$ cat config.mk
export PLATFORM = ihp-sg13g2
export DESIGN_NAME = dm_arbiter
export DESIGN_NICKNAME = d
export VERILOG_FILES = /design/src/rtl/dm_arbiter_pkg.sv /design/src/rtl/dm_arbiter.sv
export SDC_FILE = /design/constraint.sdc
export NUM_CORES = 1
export LEC_CHECK = 0
export ABC_CLOCK_PERIOD_IN_PS = 2600
export BUFFER_PORTS_ARGS = -buffer_cell sg13g2_buf_4
export CELL_PAD_IN_SITES_DETAIL_PLACEMENT = 1
export CELL_PAD_IN_SITES_GLOBAL_PLACEMENT = 1
export CORE_MARGIN = 22
export CORE_UTILIZATION = 37
export CTS_CLUSTER_DIAMETER = 50
export CTS_CLUSTER_SIZE = 8
export DETAILED_ROUTE_END_ITERATION = 16
export GPL_TIMING_DRIVEN = 0
export PLACE_DENSITY = 0.95
export SYNTH_ARGS = -nofsm -noshare
export SYNTH_HDL_FRONTEND = slang
export SYNTH_SLANG_ARGS = --single-unit
export TNS_END_PERCENT = 30
$ cat constraint.sdc
create_clock -name clk_i -period 2.6 [get_ports clk_i]
set_input_delay 0.78 -clock clk_i [delete_from_list [all_inputs] [get_ports clk_i]]
set_output_delay 0.78 -clock clk_i [all_outputs]
set_load 0.01 [all_outputs]
$ cat src/rtl/dm_arbiter_pkg.sv
// Shared types and constants for the data-memory arbiter.
package dm_arbiter_pkg;

  typedef enum logic [1:0] {
    ST_IDLE    = 2'd0,
    ST_OWN_CPU = 2'd1,
    ST_OWN_LDR = 2'd2
  } state_e;

  localparam logic OWN_CPU = 1'b0;
  localparam logic OWN_LDR = 1'b1;

  function automatic int hold_width(input int max_hold);
    return (max_hold > 1) ? $clog2(max_hold) : 1;
  endfunction

endpackage

$ cat src/rtl/dm_arbiter.sv
// Two-port arbiter in front of the single-port data memory: CPU and loader/debug
// ports time-share it under a registered owner FSM with a bounded hold time.
module dm_arbiter
  import dm_arbiter_pkg::*;
#(
  parameter int ADDR_W   = 10,
  parameter int DATA_W   = 32,
  parameter int MAX_HOLD = 4
) (
  input  logic              clk_i,
  input  logic              reset_i,
  input  logic              cpu_req_i,
  input  logic              cpu_wr_i,
  input  logic [ADDR_W-1:0] cpu_addr_i,
  input  logic [DATA_W-1:0] cpu_wdata_i,
  output logic              cpu_gnt_o,
  output logic [DATA_W-1:0] cpu_rdata_o,
  output logic              cpu_rvalid_o,
  input  logic              ldr_req_i,
  input  logic              ldr_wr_i,
  input  logic [ADDR_W-1:0] ldr_addr_i,
  input  logic [DATA_W-1:0] ldr_wdata_i,
  output logic              ldr_gnt_o,
  output logic [DATA_W-1:0] ldr_rdata_o,
  output logic              ldr_rvalid_o,
  output logic [ADDR_W-1:0] dm_addr_o,
  output logic [DATA_W-1:0] dm_datain_o,
  output logic              dm_memwr_o,
  output logic              dm_memtoreg_o,
  input  logic [DATA_W-1:0] dm_dataout_i
);

  localparam int              HOLD_W    = hold_width(MAX_HOLD);
  localparam logic [HOLD_W-1:0] HOLD_LAST = HOLD_W'(MAX_HOLD - 1);

  state_e              state_q, state_d;
  logic                last_q, last_d;
  logic [HOLD_W-1:0]   hold_q, hold_d;
  logic [DATA_W-1:0]   cpu_rdata_q, cpu_rdata_d;
  logic [DATA_W-1:0]   ldr_rdata_q, ldr_rdata_d;
  logic                cpu_rvalid_q, cpu_rvalid_d;
  logic                ldr_rvalid_q, ldr_rvalid_d;
  logic                cpu_beat_s, ldr_beat_s;

  assign cpu_gnt_o    = (state_q == ST_OWN_CPU);
  assign ldr_gnt_o    = (state_q == ST_OWN_LDR);
  assign cpu_rdata_o  = cpu_rdata_q;
  assign ldr_rdata_o  = ldr_rdata_q;
  assign cpu_rvalid_o = cpu_rvalid_q;
  assign ldr_rvalid_o = ldr_rvalid_q;

  // A beat needs both ownership and a live request; reset suppresses it so no write escapes.
  assign cpu_beat_s = cpu_gnt_o & cpu_req_i & ~reset_i;
  assign ldr_beat_s = ldr_gnt_o & ldr_req_i & ~reset_i;

  // Owner selection: ties from IDLE go to the port that did not own last.
  always_comb begin
    state_d = state_q;
    case (state_q)
      ST_IDLE: begin
        if (cpu_req_i && ldr_req_i) begin
          state_d = (last_q == OWN_CPU) ? ST_OWN_LDR : ST_OWN_CPU;
        end else if (cpu_req_i) begin
          state_d = ST_OWN_CPU;
        end else if (ldr_req_i) begin
          state_d = ST_OWN_LDR;
        end else begin
          state_d = ST_IDLE;
        end
      end
      ST_OWN_CPU: begin
        if (ldr_req_i && (hold_q == HOLD_LAST)) begin
          state_d = ST_OWN_LDR;
        end else if (cpu_req_i) begin
          state_d = ST_OWN_CPU;
        end else if (ldr_req_i) begin
          state_d = ST_OWN_LDR;
        end else begin
          state_d = ST_IDLE;
        end
      end
      ST_OWN_LDR: begin
        if (cpu_req_i && (hold_q == HOLD_LAST)) begin
          state_d = ST_OWN_CPU;
        end else if (ldr_req_i) begin
          state_d = ST_OWN_LDR;
        end else if (cpu_req_i) begin
          state_d = ST_OWN_CPU;
        end else begin
          state_d = ST_IDLE;
        end
      end
      default: state_d = ST_IDLE;
    endcase
  end

  // Hold counter and last-owner tracking.
  always_comb begin
    hold_d = '0;
    last_d = last_q;
    if ((state_q != ST_IDLE) && (state_d == state_q)) begin
      hold_d = (hold_q == HOLD_LAST) ? hold_q : hold_q + HOLD_W'(1);
    end else begin
      hold_d = '0;
    end
    case (state_q)
      ST_OWN_CPU: last_d = OWN_CPU;
      ST_OWN_LDR: last_d = OWN_LDR;
      default:    last_d = last_q;
    endcase
  end

  // Memory pin mux: only the owner's beat reaches the memory, otherwise all zero.
  always_comb begin
    dm_addr_o     = '0;
    dm_datain_o   = '0;
    dm_memwr_o    = 1'b0;
    dm_memtoreg_o = 1'b0;
    if (cpu_beat_s) begin
      dm_addr_o     = cpu_addr_i;
      dm_datain_o   = cpu_wdata_i;
      dm_memwr_o    = cpu_wr_i;
      dm_memtoreg_o = ~cpu_wr_i;
    end else if (ldr_beat_s) begin
      dm_addr_o     = ldr_addr_i;
      dm_datain_o   = ldr_wdata_i;
      dm_memwr_o    = ldr_wr_i;
      dm_memtoreg_o = ~ldr_wr_i;
    end else begin
      dm_addr_o     = '0;
      dm_datain_o   = '0;
      dm_memwr_o    = 1'b0;
      dm_memtoreg_o = 1'b0;
    end
  end

  // Read-data capture; rdata holds until the same port's next read beat.
  always_comb begin
    cpu_rdata_d  = cpu_rdata_q;
    ldr_rdata_d  = ldr_rdata_q;
    cpu_rvalid_d = 1'b0;
    ldr_rvalid_d = 1'b0;
    if (cpu_beat_s && !cpu_wr_i) begin
      cpu_rdata_d  = dm_dataout_i;
      cpu_rvalid_d = 1'b1;
    end else begin
      cpu_rvalid_d = 1'b0;
    end
    if (ldr_beat_s && !ldr_wr_i) begin
      ldr_rdata_d  = dm_dataout_i;
      ldr_rvalid_d = 1'b1;
    end else begin
      ldr_rvalid_d = 1'b0;
    end
  end

  // State registers with synchronous reset.
  always_ff @(posedge clk_i) begin
    if (reset_i) begin
      state_q      <= ST_IDLE;
      last_q       <= OWN_LDR;
      hold_q       <= '0;
      cpu_rdata_q  <= '0;
      ldr_rdata_q  <= '0;
      cpu_rvalid_q <= 1'b0;
      ldr_rvalid_q <= 1'b0;
    end else begin
      state_q      <= state_d;
      last_q       <= last_d;
      hold_q       <= hold_d;
      cpu_rdata_q  <= cpu_rdata_d;
      ldr_rdata_q  <= ldr_rdata_d;
      cpu_rvalid_q <= cpu_rvalid_d;
      ldr_rvalid_q <= ldr_rvalid_d;
    end
  end

endmodule

==> flow_summary.json, run 1 <==
{
  "seqCellArea_um2": 3480,
  "clk_pin_slew_worst_paths_ns": 0.03,
  "ant_nets": 0,
  "die_area_um2": 31700,
  "die_y_um": 178,
  "placer_s_final_routability_congestion_estimate": 0.630,
  "peak_clock_frequency_supported_by_timing_ghz": 0.391,
  "drv_fanout": 1,
  "failing_checks": "fanout limit",
  "drt_pass1_iterations": 4,
  "max_stage_delay_ns": 0.21,
  "cp_slowest_cell": "nor3_2",
  "worst-setup-path-type": "primary input to primary output",
  "cts-hold-fix-buffers": 0,
  "syn-cell-area_um2": 6650,
  "synthesis.instances": 417,
  "synth_comb_area_leader": "simple AND/OR/NAND/NOR gates",
  "cts_htree_levels": 4,
  "well_tap_count": 0,
  "arrival_worst_endpoint_ns": 1.78,
  "power_switching_mw": 0.439,
  "setup_tns_ns": 0,
  "p_seq_share_pct": 58.6,
  "worstHoldPathType": "flop to flop",
  "yosys_warnings": 1,
  "cap_viol_max_count": 0,
  "share_comb_of_total_power_pct": 10.7,
  "max-vdd-ir-drop_mv": 9.31,
  "fin_nets": 896,
  "dp_hpwl_mm": 21.5,
  "setup.worst_path.end_class": "primary output",
  "number_of_ports_placed_on_the_die_boundary": 234,
  "first_iter_violations": 197,
  "vias_per_cell": 5.25,
  "grt_start_max_net_pins": 17,
  "drt-wirelength-per-cell_um": 32.1,
  "synth_compound_gate_area_share_pct": 17.4,
  "min_period_ns": 2.56,
  "final-max-slew-violation-count": 0,
  "diodes": 0,
  "cts_tree": "built",
  "synth_area_per_cell_um2": 15.9,
  "cellLeakagePower_nw": 414,
  "layout-drive-gt1-share_pct": 36.7,
  "setup_slack_ns": 0.0402,
  "std_cell_rows": 35,
  "ys_seq_area_share_pct": 52.3,
  "critical_path.cell_chain": "buf_2 > nand2b_2 > nor3_2 > buf_2 > buf_4 > or2_1 > buf_4",
  "initial_core_util_pct": 37.5,
  "use_metal4_pct": 0.0435,
  "power-per-cell-area_nw_per_um2": 229,
  "cts_inserted_buffers": 17,
  "use_metal2_pct": 27.8,
  "antenna_violations_before_repair": 0,
  "power.internal_mw": 2.15,
  "final_core_utilization_pct": 63.6,
  "globalRoute.totalOverflow": 0,
  "drt_drc_violations_left": 0,
  "floorplan.die.width_um": 178,
  "status": "complete, but fails checks",
  "cts.sinks": 71,
  "synthToLayoutAreaGrowth_pct": 69.5,
  "number_of_i_o_port_buffers": 232,
  "clk-insertion-delay-late_ns": 0.33,
  "worst_clock_skew_ns": 0.00402,
  "p_sw_share_pct": 17.0,
  "finalHoldViolCount": 0,
  "post-layout-total-power_mw": 2.58,
  "worstPathRequired_ns": 1.82,
  "synth-xor-area-share_pct": 0,
  "first_global_vias": 4369,
  "slew_headroom_pct": 88.4,
  "global_route_wire_length_before_repair_mm": 36.1,
  "transition_time_of_the_tightest_slew_check_pin_ns": 0.291,
  "grt_use_metal3_pct": 15.9,
  "setup_viol_count_final": 0,
  "critPathMaxFanout": 8,
  "cts.root.buffer_cell": "buf_4",
  "core-area_um2": 17700,
  "cts_max_path_buffers": 2,
  "multi_input_area_um2": 2450,
  "finalCritPeriodShare_pct": 98.5,
  "p_clk_share_pct": 30.7,
  "yosys_register_bits": 71,
  "non_filler_cells_final": 781,
  "place_worst_setup_slack_ns": -0.108,
  "setup.worst_path.start_class": "primary input",
  "numPlacedInstances": 748,
  "grt_use_total_pct": 10.6,
  "final.fill_count": 1224,
  "globalRoute.busiestLayer": "Metal2",
  "route.vias.total": 4099,
  "routed_wl_mm": 25.0,
  "synth.lib_cells_used.distinct": 22,
  "grt_setup_unrepaired": "true",
  "post_synthesis_simple_gate_area_fraction_pct": 19.4,
  "synth.mux.area_fraction_pct": 0
}
power groups by stage:
stage | clock [mW] | combinational (mW) | sequential, mW
after floorplan | 0 | 0.0840 | 1.53
after global placement | 0 | 0.254 | 1.53
after detailed placement | 0 | 0.269 | 1.53
after CTS | 0.805 | 0.272 | 1.51
after global routing | 0.856 | 0.296 | 1.52
final | 0.793 | 0.276 | 1.51
critical path: cells and delay by family:
kind,cells,cell delay [ns]
buffers and inverters,4,0.51
AND/OR/NAND/NOR,3,0.47
layout by cell type (no fill, tap or decap), drive strengths merged:
cell,instances
tiehi,71
a22oi,43
a21o,4
or2,1
nor2,5
o21ai,66
nand2,65
nor2b,3
buf,316
a221oi,2
nor3,3
nand2b,68
nand3b,2
nor4,3
dfrbpq,71
inv,55
and2,2
a21oi,1
final timing paths:
check | startpoint | end | slack (ns) | depth (start not counted)
max | reset_i | dm_memtoreg_o | 0.04 | 7
min | ldr_rdata_o[19] | ldr_rdata_o[19] | 0.30 | 2
max reg2reg | state_q[0] | cpu_rdata_o[17] | 0.82 | 8
min reg2reg | ldr_rdata_o[19] | ldr_rdata_o[19] | 0.30 | 2
registers in the layout, summed over array words and instances (netlist names):
name / cells
cpu_rdata_o: 32
ldr_rdata_o: 32
ldr_rvalid_o: 1
cpu_rvalid_o: 1
last_q: 1
hold_q: 2
state_q: 2
cells by family (layout without fill, tap and decap cells):
family	after synthesis	in the layout
buf+inv	77	371
simple gates	152	152
compound gates	116	116
flops	71	71
other cells	1	71
per-stage QoR:
stage	hold slack [ns]	instance area, um^2
after CTS	0.309	11200
final	0.305	11300
after global routing	0.323	11300
after detailed placement	0.296	10700
after global placement	0.292	10500
after floorplan	0.297	7160
repair_timing:
| item | in CTS | in global routing |
|---|---|---|
| pin swaps | 3 | 1 |
| gates resized for setup | 5 | 6 |
| endpoints found under the setup margin | 33 | 33 |
| setup buffers | 6 | 1 |
cell usage after synthesis:
| master | number | area share (%) |
|---|---|---|
| nand2_1 | 65 | 7.1 |
| nor2_2 | 2 | 0.33 |
| inv_1 | 46 | 3.8 |
| buf_1 | 8 | 0.87 |
| dfrbpq_1 | 71 | 52 |
| nor3_1 | 1 | 0.14 |
| a221oi_1 | 2 | 0.44 |
| a21oi_1 | 1 | 0.14 |
| or2_1 | 1 | 0.14 |
| nor4_1 | 3 | 0.49 |
| nor2b_1 | 3 | 0.41 |
| tiehi | 1 | 0.11 |
| nor2_1 | 3 | 0.33 |
| buf_8 | 14 | 5.0 |
| a21o_1 | 4 | 0.76 |
| buf_2 | 9 | 1.2 |
| a22oi_1 | 43 | 7.0 |
| nand3b_1 | 2 | 0.38 |
| nand2b_1 | 68 | 9.3 |
| o21ai_1 | 66 | 9.0 |
| and2_1 | 2 | 0.27 |
| nor3_2 | 2 | 0.49 |
routing by layer:
| metal | vias to the layer above | wire length (um) |
|---|---|---|
| Metal1 | 2081 | - |
| Metal2 | 1929 | 13500 |
| Metal3 | 89 | 11000 |
| Metal4 | 0 | 575 |
| Metal5 | - | 0 |
area by class of cell:
type,count,area share (%)
Buffer,31,4.17
Clock buffer,17,3.48
Clock inverter,9,0.435
Inverter,46,2.22
Multi-Input combinational cell,268,21.7
Sequential cell,71,30.9
Tie cell,71,4.57
Timing Repair Buffer,268,32.5
(Power assumes the default switching activity.)
==> inputs of run 2 (changes only) <==
--- a/config.mk
+++ b/config.mk
@@ -9,7 +9,7 @@
 export BUFFER_PORTS_ARGS = -buffer_cell sg13g2_buf_4
 export CELL_PAD_IN_SITES_DETAIL_PLACEMENT = 1
 export CELL_PAD_IN_SITES_GLOBAL_PLACEMENT = 1
-export CORE_MARGIN = 22
+export CORE_MARGIN = 17
 export CORE_UTILIZATION = 37
 export CTS_CLUSTER_DIAMETER = 50
 export CTS_CLUSTER_SIZE = 8
==> run 2 against run 1 <==
The run still ends with fanout limit unresolved. Final area barely moved. First-iteration DRC count increased by 15%. Clock skew hardly changed. Worst hold slack hardly changed. Sequential cell count unchanged. Total power is 0.51% lower. Highest routed layer unchanged.
==> flow_summary.json, run 2 (same netlist as run 1, synthesis figures left out) <==
{
  "fin_nets": 896,
  "drt_pass1_iterations": 4,
  "p_clk_share_pct": 30.4,
  "synthToLayoutAreaGrowth_pct": 69.6,
  "stdcell_area_um2": 11300,
  "cts_htree_levels": 4,
  "clk_pin_slew_worst_paths_ns": 0.03,
  "share_comb_of_total_power_pct": 10.7,
  "dpl_cell_area_um2": 10700,
  "ant_nets": 0,
  "setup_viol_count_final": 0,
  "antenna_violations_before_repair": 0,
  "min_period_ns": 2.54,
  "globalRoute.totalOverflow": 0,
  "numPlacedInstances": 748,
  "cts.root.buffer_cell": "buf_4",
  "slew_headroom_pct": 88.7,
  "core-area_um2": 17100,
  "final-max-slew-violation-count": 0,
  "die_y_um": 168,
  "place_worst_setup_slack_ns": -0.0889,
  "grt_use_total_pct": 11.2,
  "first_global_vias": 4348,
  "worst-r2r-cell-count": 8,
  "grt_setup_unrepaired": "true",
  "power-per-cell-area_nw_per_um2": 228,
  "power.internal_mw": 2.15,
  "metal2Wirelength_mm": 12.1,
  "cellLeakagePower_nw": 383,
  "cap_viol_max_count": 0,
  "cts_max_path_buffers": 2,
  "finalHoldViolCount": 0,
  "setup.worst_path.end_class": "primary output",
  "initial_core_util_pct": 38.8,
  "peak_clock_frequency_supported_by_timing_ghz": 0.393,
  "clk-insertion-delay-late_ns": 0.33,
  "grt_start_max_net_pins": 17,
  "setup.worst_path.start_class": "primary input",
  "wl_metal4_um": 220,
  "well_tap_count": 0,
  "worst-setup-path-type": "primary input to primary output",
  "cts_inserted_buffers": 17,
  "critPathMaxFanout": 8,
  "power_switching_mw": 0.425,
  "cts.sinks": 71,
  "setup_slack_ns": 0.0581,
  "routed_wl_mm": 23.7,
  "p_seq_share_pct": 58.9,
  "dp_hpwl_mm": 19.8,
  "layout-drive-gt1-share_pct": 37.4,
  "number_of_i_o_port_buffers": 232,
  "drv_fanout": 1,
  "floorplan.die.width_um": 168,
  "transition_time_of_the_tightest_slew_check_pin_ns": 0.284,
  "critical_path.endpoint": "dm_datain_o[12]",
  "first_iter_violations": 226,
  "most-common-layout-cells": "233 x buf_4, 71 x dfrbpq_1, 71 x tiehi",
  "worstPathRequired_ns": 1.82,
  "diodes": 0,
  "max-vdd-ir-drop_mv": 2.80,
  "route.vias.total": 4000,
  "std_cell_rows": 34,
  "timing.rr.end": "cpu_rdata_o[3]",
  "global_route_wire_length_before_repair_mm": 34.5,
  "arrival_worst_endpoint_ns": 1.76,
  "worst_clock_skew_ns": 0.00404,
  "p_sw_share_pct": 16.5,
  "die_area_um2": 28200,
  "cts-hold-fix-buffers": 0,
  "non_filler_cells_final": 781,
  "drt_drc_violations_left": 0,
  "vias_per_cell": 5.12,
  "layout_commonest_cell": "buf_4",
  "number_of_ports_placed_on_the_die_boundary": 234,
  "amount_of_wire_on_metal3_after_detailed_routing_mm": 11.3,
  "critical_path.startpoint": "ldr_req_i",
  "ff2ff_setup_slack_ns": 0.93,
  "finalCritPeriodShare_pct": 97.8,
  "worstHoldPathType": "flop to flop",
  "worst_r2r_startpoint": "state_q[0]",
  "status": "complete, but fails checks",
  "fin_worst_hold_slack_ns": 0.305,
  "drt-wirelength-per-cell_um": 30.3,
  "cts_tree": "built",
  "placer_s_final_routability_congestion_estimate": 0.551,
  "failing_checks": "fanout limit"
}
[run 2: cell types whose count changed in the layout (fill, tap and decap cells not counted)]
| cell | previous run | this run |
|---|---|---|
| buf_1 | 34 | 29 |
| buf_2 | 17 | 23 |
| buf_4 | 234 | 233 |
[run 2: through the flow]
stage	TNS, ns	power (mW)	utilization (%)
3_5_place_dp	-0.982	1.80	62.6
2_1_floorplan	0	1.61	-
4_1_cts	-0.0144	2.58	65.5
3_3_place_gp	0	1.78	61.4
6_report	0	2.57	65.7
5_1_grt	-0.0109	2.65	65.7
[run 2: worst max-delay path, cell delays in order]
cell,delay (ns)
buf_4,0.08
nand3b_1,0.09
buf_2,0.11
nor2_2,0.09
buf_8,0.10
buf_8,0.07
buf_2,0.12
a22oi_1,0.16
inv_1,0.06
buf_4,0.10
[run 2: area by class of cell]
cell class                 count  area, um^2
fill                        1156        5880
timing repair buffer         268        3670
sequential                    71        3480
multi-input combinational    268        2450
tie                           71         515
buffer                        31         472
clock buffer                  17         392
inverter                      46         250
clock inverter                 9        49.0
[run 2: worst min path at each step]
stage | start | endpoint | slack, ns | depth (start not counted)
2_1_floorplan | hold_q[0] | hold_q[1] | 0.30 | 2
3_3_place_gp | cpu_rdata_o[11] | cpu_rdata_o[11] | 0.29 | 2
3_5_place_dp | cpu_rdata_o[10] | cpu_rdata_o[10] | 0.30 | 2
4_1_cts | cpu_rdata_o[10] | cpu_rdata_o[10] | 0.31 | 2
5_1_grt | cpu_rdata_o[8] | cpu_rdata_o[8] | 0.32 | 2
6_report | ldr_rdata_o[17] | ldr_rdata_o[17] | 0.30 | 2
[run 2: timing repair]
item	4_1_cts	5_1_grt
resized for setup	0	12
pin swaps	2	2
endpoints found under the setup margin	33	33
setup buffers	5	2
cloned	0	0
endpoints found under the hold margin	0	0
[run 2: power by group through the flow]
stage / sequential, mW / clock [mW] / combinational [mW]
3_3_place_gp: 1.53 / 0 / 0.253
5_1_grt: 1.52 / 0.845 / 0.294
6_report: 1.52 / 0.780 / 0.275
2_1_floorplan: 1.53 / 0 / 0.0840
3_5_place_dp: 1.53 / 0 / 0.266
4_1_cts: 1.51 / 0.794 / 0.269
[run 2: routing by layer]
layer | share of wire (%) | GRT usage, % | vias up
Metal3 | 48 | 18.5 | 44
Metal1 | - | - | 2076
Metal5 | 0 | 0 | -
Metal2 | 51 | 27.1 | 1880
Metal4 | 0.93 | 0 | 0
==> inputs of run 3 (changes only) <==
--- a/config.mk
+++ b/config.mk
@@ -7,6 +7,7 @@
 export LEC_CHECK = 0
 export ABC_CLOCK_PERIOD_IN_PS = 2600
 export BUFFER_PORTS_ARGS = -buffer_cell sg13g2_buf_4
+export CAP_MARGIN = 20
 export CELL_PAD_IN_SITES_DETAIL_PLACEMENT = 1
 export CELL_PAD_IN_SITES_GLOBAL_PLACEMENT = 1
 export CORE_MARGIN = 17
@@ -14,7 +15,6 @@
 export CTS_CLUSTER_DIAMETER = 50
 export CTS_CLUSTER_SIZE = 8
 export DETAILED_ROUTE_END_ITERATION = 16
-export GPL_TIMING_DRIVEN = 0
 export PLACE_DENSITY = 0.95
 export SYNTH_ARGS = -nofsm -noshare
 export SYNTH_HDL_FRONTEND = slang
==> run 3 against run 2 <==
The flow still finishes with violations (fanout limit). Register-to-register slack lost 0.11 ns. Sequential share of layout area grew 1.2 points. Final area shrank 3.6%. Critical path type unchanged. Largest cell class unchanged.
==> flow_summary.json, run 3 (same netlist as run 1, synthesis figures left out) <==
{
  "status": "complete, but fails checks",
  "failing_checks": "fanout limit",
  "floorplan.die.width_um": 168,
  "core-area_um2": 17100,
  "drt_pass1_iterations": 4,
  "dpl_cell_area_um2": 10400,
  "grt_start_max_net_pins": 17,
  "drt_drc_violations_left": 0,
  "setup.worst_path.end_class": "primary output",
  "globalRoute.totalOverflow": 0,
  "route.vias.total": 3795,
  "cts.sinks": 71,
  "min_period_ns": 2.47,
  "diodes": 0,
  "cts.root.buffer_cell": "buf_4",
  "worst_clock_skew_ns": 0.00348,
  "first_global_vias": 4110,
  "die_y_um": 168,
  "cts_max_path_buffers": 2,
  "antenna_violations_before_repair": 0,
  "amount_of_wire_on_metal3_after_detailed_routing_mm": 10.4,
  "clk-insertion-delay-late_ns": 0.33,
  "final-max-slew-violation-count": 0,
  "number_of_ports_placed_on_the_die_boundary": 234,
  "metal2Wirelength_mm": 11.2,
  "worstHoldPathType": "flop to flop",
  "wl_metal4_um": 255,
  "setup_tns_ns": 0,
  "layout_commonest_cell": "buf_4",
  "grt_use_total_pct": 10.4,
  "finalCritPeriodShare_pct": 95.1,
  "std_cell_rows": 34,
  "cts_tree": "built",
  "slew_headroom_pct": 89.8,
  "global_route_wire_length_before_repair_mm": 32.4,
  "number_of_i_o_port_buffers": 233,
  "clk_pin_slew_worst_paths_ns": 0.03,
  "most-common-layout-cells": "234 x buf_4, 71 x dfrbpq_1, 71 x tiehi",
  "fin_nets": 876,
  "finalHoldViolCount": 0,
  "dp_hpwl_mm": 19.1,
  "transition_time_of_the_tightest_slew_check_pin_ns": 0.257,
  "arrival_worst_endpoint_ns": 1.69,
  "grt_setup_unrepaired": "false",
  "place_worst_setup_slack_ns": 0.0991,
  "cts_inserted_buffers": 17,
  "min_delay_path_depth": 2,
  "power-per-cell-area_nw_per_um2": 235,
  "placer_s_final_routability_congestion_estimate": 0.560,
  "cellLeakagePower_nw": 398,
  "post-layout-total-power_mw": 2.55,
  "stdcell_area_um2": 10900,
  "drt-wirelength-per-cell_um": 28.8,
  "setup_slack_ns": 0.126,
  "fin_worst_hold_slack_ns": 0.305,
  "cap_viol_max_count": 0,
  "setup_viol_count_final": 0,
  "worst-r2r-cell-count": 8,
  "worstPathRequired_ns": 1.82,
  "setup.worst_path.start_class": "primary input",
  "initial_core_util_pct": 38.8,
  "die_area_um2": 28200,
  "synthToLayoutAreaGrowth_pct": 63.5,
  "cts_htree_levels": 4,
  "first_iter_violations": 223,
  "well_tap_count": 0,
  "drv_fanout": 1,
  "max-vdd-ir-drop_mv": 4.46,
  "vias_per_cell": 4.99,
  "worst-setup-path-type": "primary input to primary output",
  "critPathMaxFanout": 8,
  "layout-drive-gt1-share_pct": 34.0,
  "ant_nets": 0,
  "routed_wl_mm": 21.9,
  "peak_clock_frequency_supported_by_timing_ghz": 0.404
}
run 3: changes by cell type in the layout (fill, tap and decap cells not counted):
cell,delta
buf_2,-19
buf_8,-14
buf_4,+1
nand2b_2,-1
nand2b_1,+1
buf_1,+12
run 3: routing by layer:
layer,up-vias,track usage [%],part of all wire (%)
Metal5,-,0,0.13
Metal4,2,0,1.2
Metal3,48,17.0,48
Metal2,1710,25.6,51
Metal1,2035,-,-
run 3: layout make-up:
| class | instances | area [um^2] |
|---|---|---|
| clock buffer | 17 | 392 |
| clock inverter | 9 | 49.0 |
| fill | 1182 | 6280 |
| inverter | 46 | 250 |
| multi-input combinational | 268 | 2440 |
| sequential | 71 | 3480 |
| tie | 71 | 515 |
| timing repair buffer | 279 | 3740 |
run 3: where the power goes:
part / total, mW / internal [mW] / switching [mW]
registers: 1.52 / 1.50 / 0.0105
clock network: 0.779 / 0.473 / 0.306
logic: 0.260 / 0.158 / 0.101
total: 2.55 / 2.14 / 0.417
run 3: critical path, cell delays in order:
cell,delay [ns]
buf_4,0.08
nand3b_1,0.12
nor2_2,0.14
buf_2,0.16
buf_2,0.14
a22oi_1,0.11
inv_1,0.06
buf_4,0.10
run 3: path summary, 6_finish.rpt:
kind                   start  slack [ns]               to
max                ldr_req_i        0.13     dm_addr_o[3]
min          ldr_rdata_o[15]        0.31  ldr_rdata_o[15]
max reg2reg       state_q[0]        0.82   cpu_rdata_o[2]
min reg2reg  ldr_rdata_o[15]        0.31  ldr_rdata_o[15]
run 3: timing repair:
| action | 4_1_cts | 5_1_grt |
|---|---|---|
| setup endpoints to repair | 0 | 1 |
| hold buffers | 0 | 0 |
| setup buffers | 0 | 0 |
| gates resized for setup | 0 | 1 |
run 3: through the flow:
step | util (%) | cells
3_3_place_gp | 60.8 | 735
3_5_place_dp | 60.8 | 735
6_report | 63.4 | 761
4_1_cts | 63.4 | 761
5_1_grt | 63.4 | 761
2_1_floorplan | - | 487
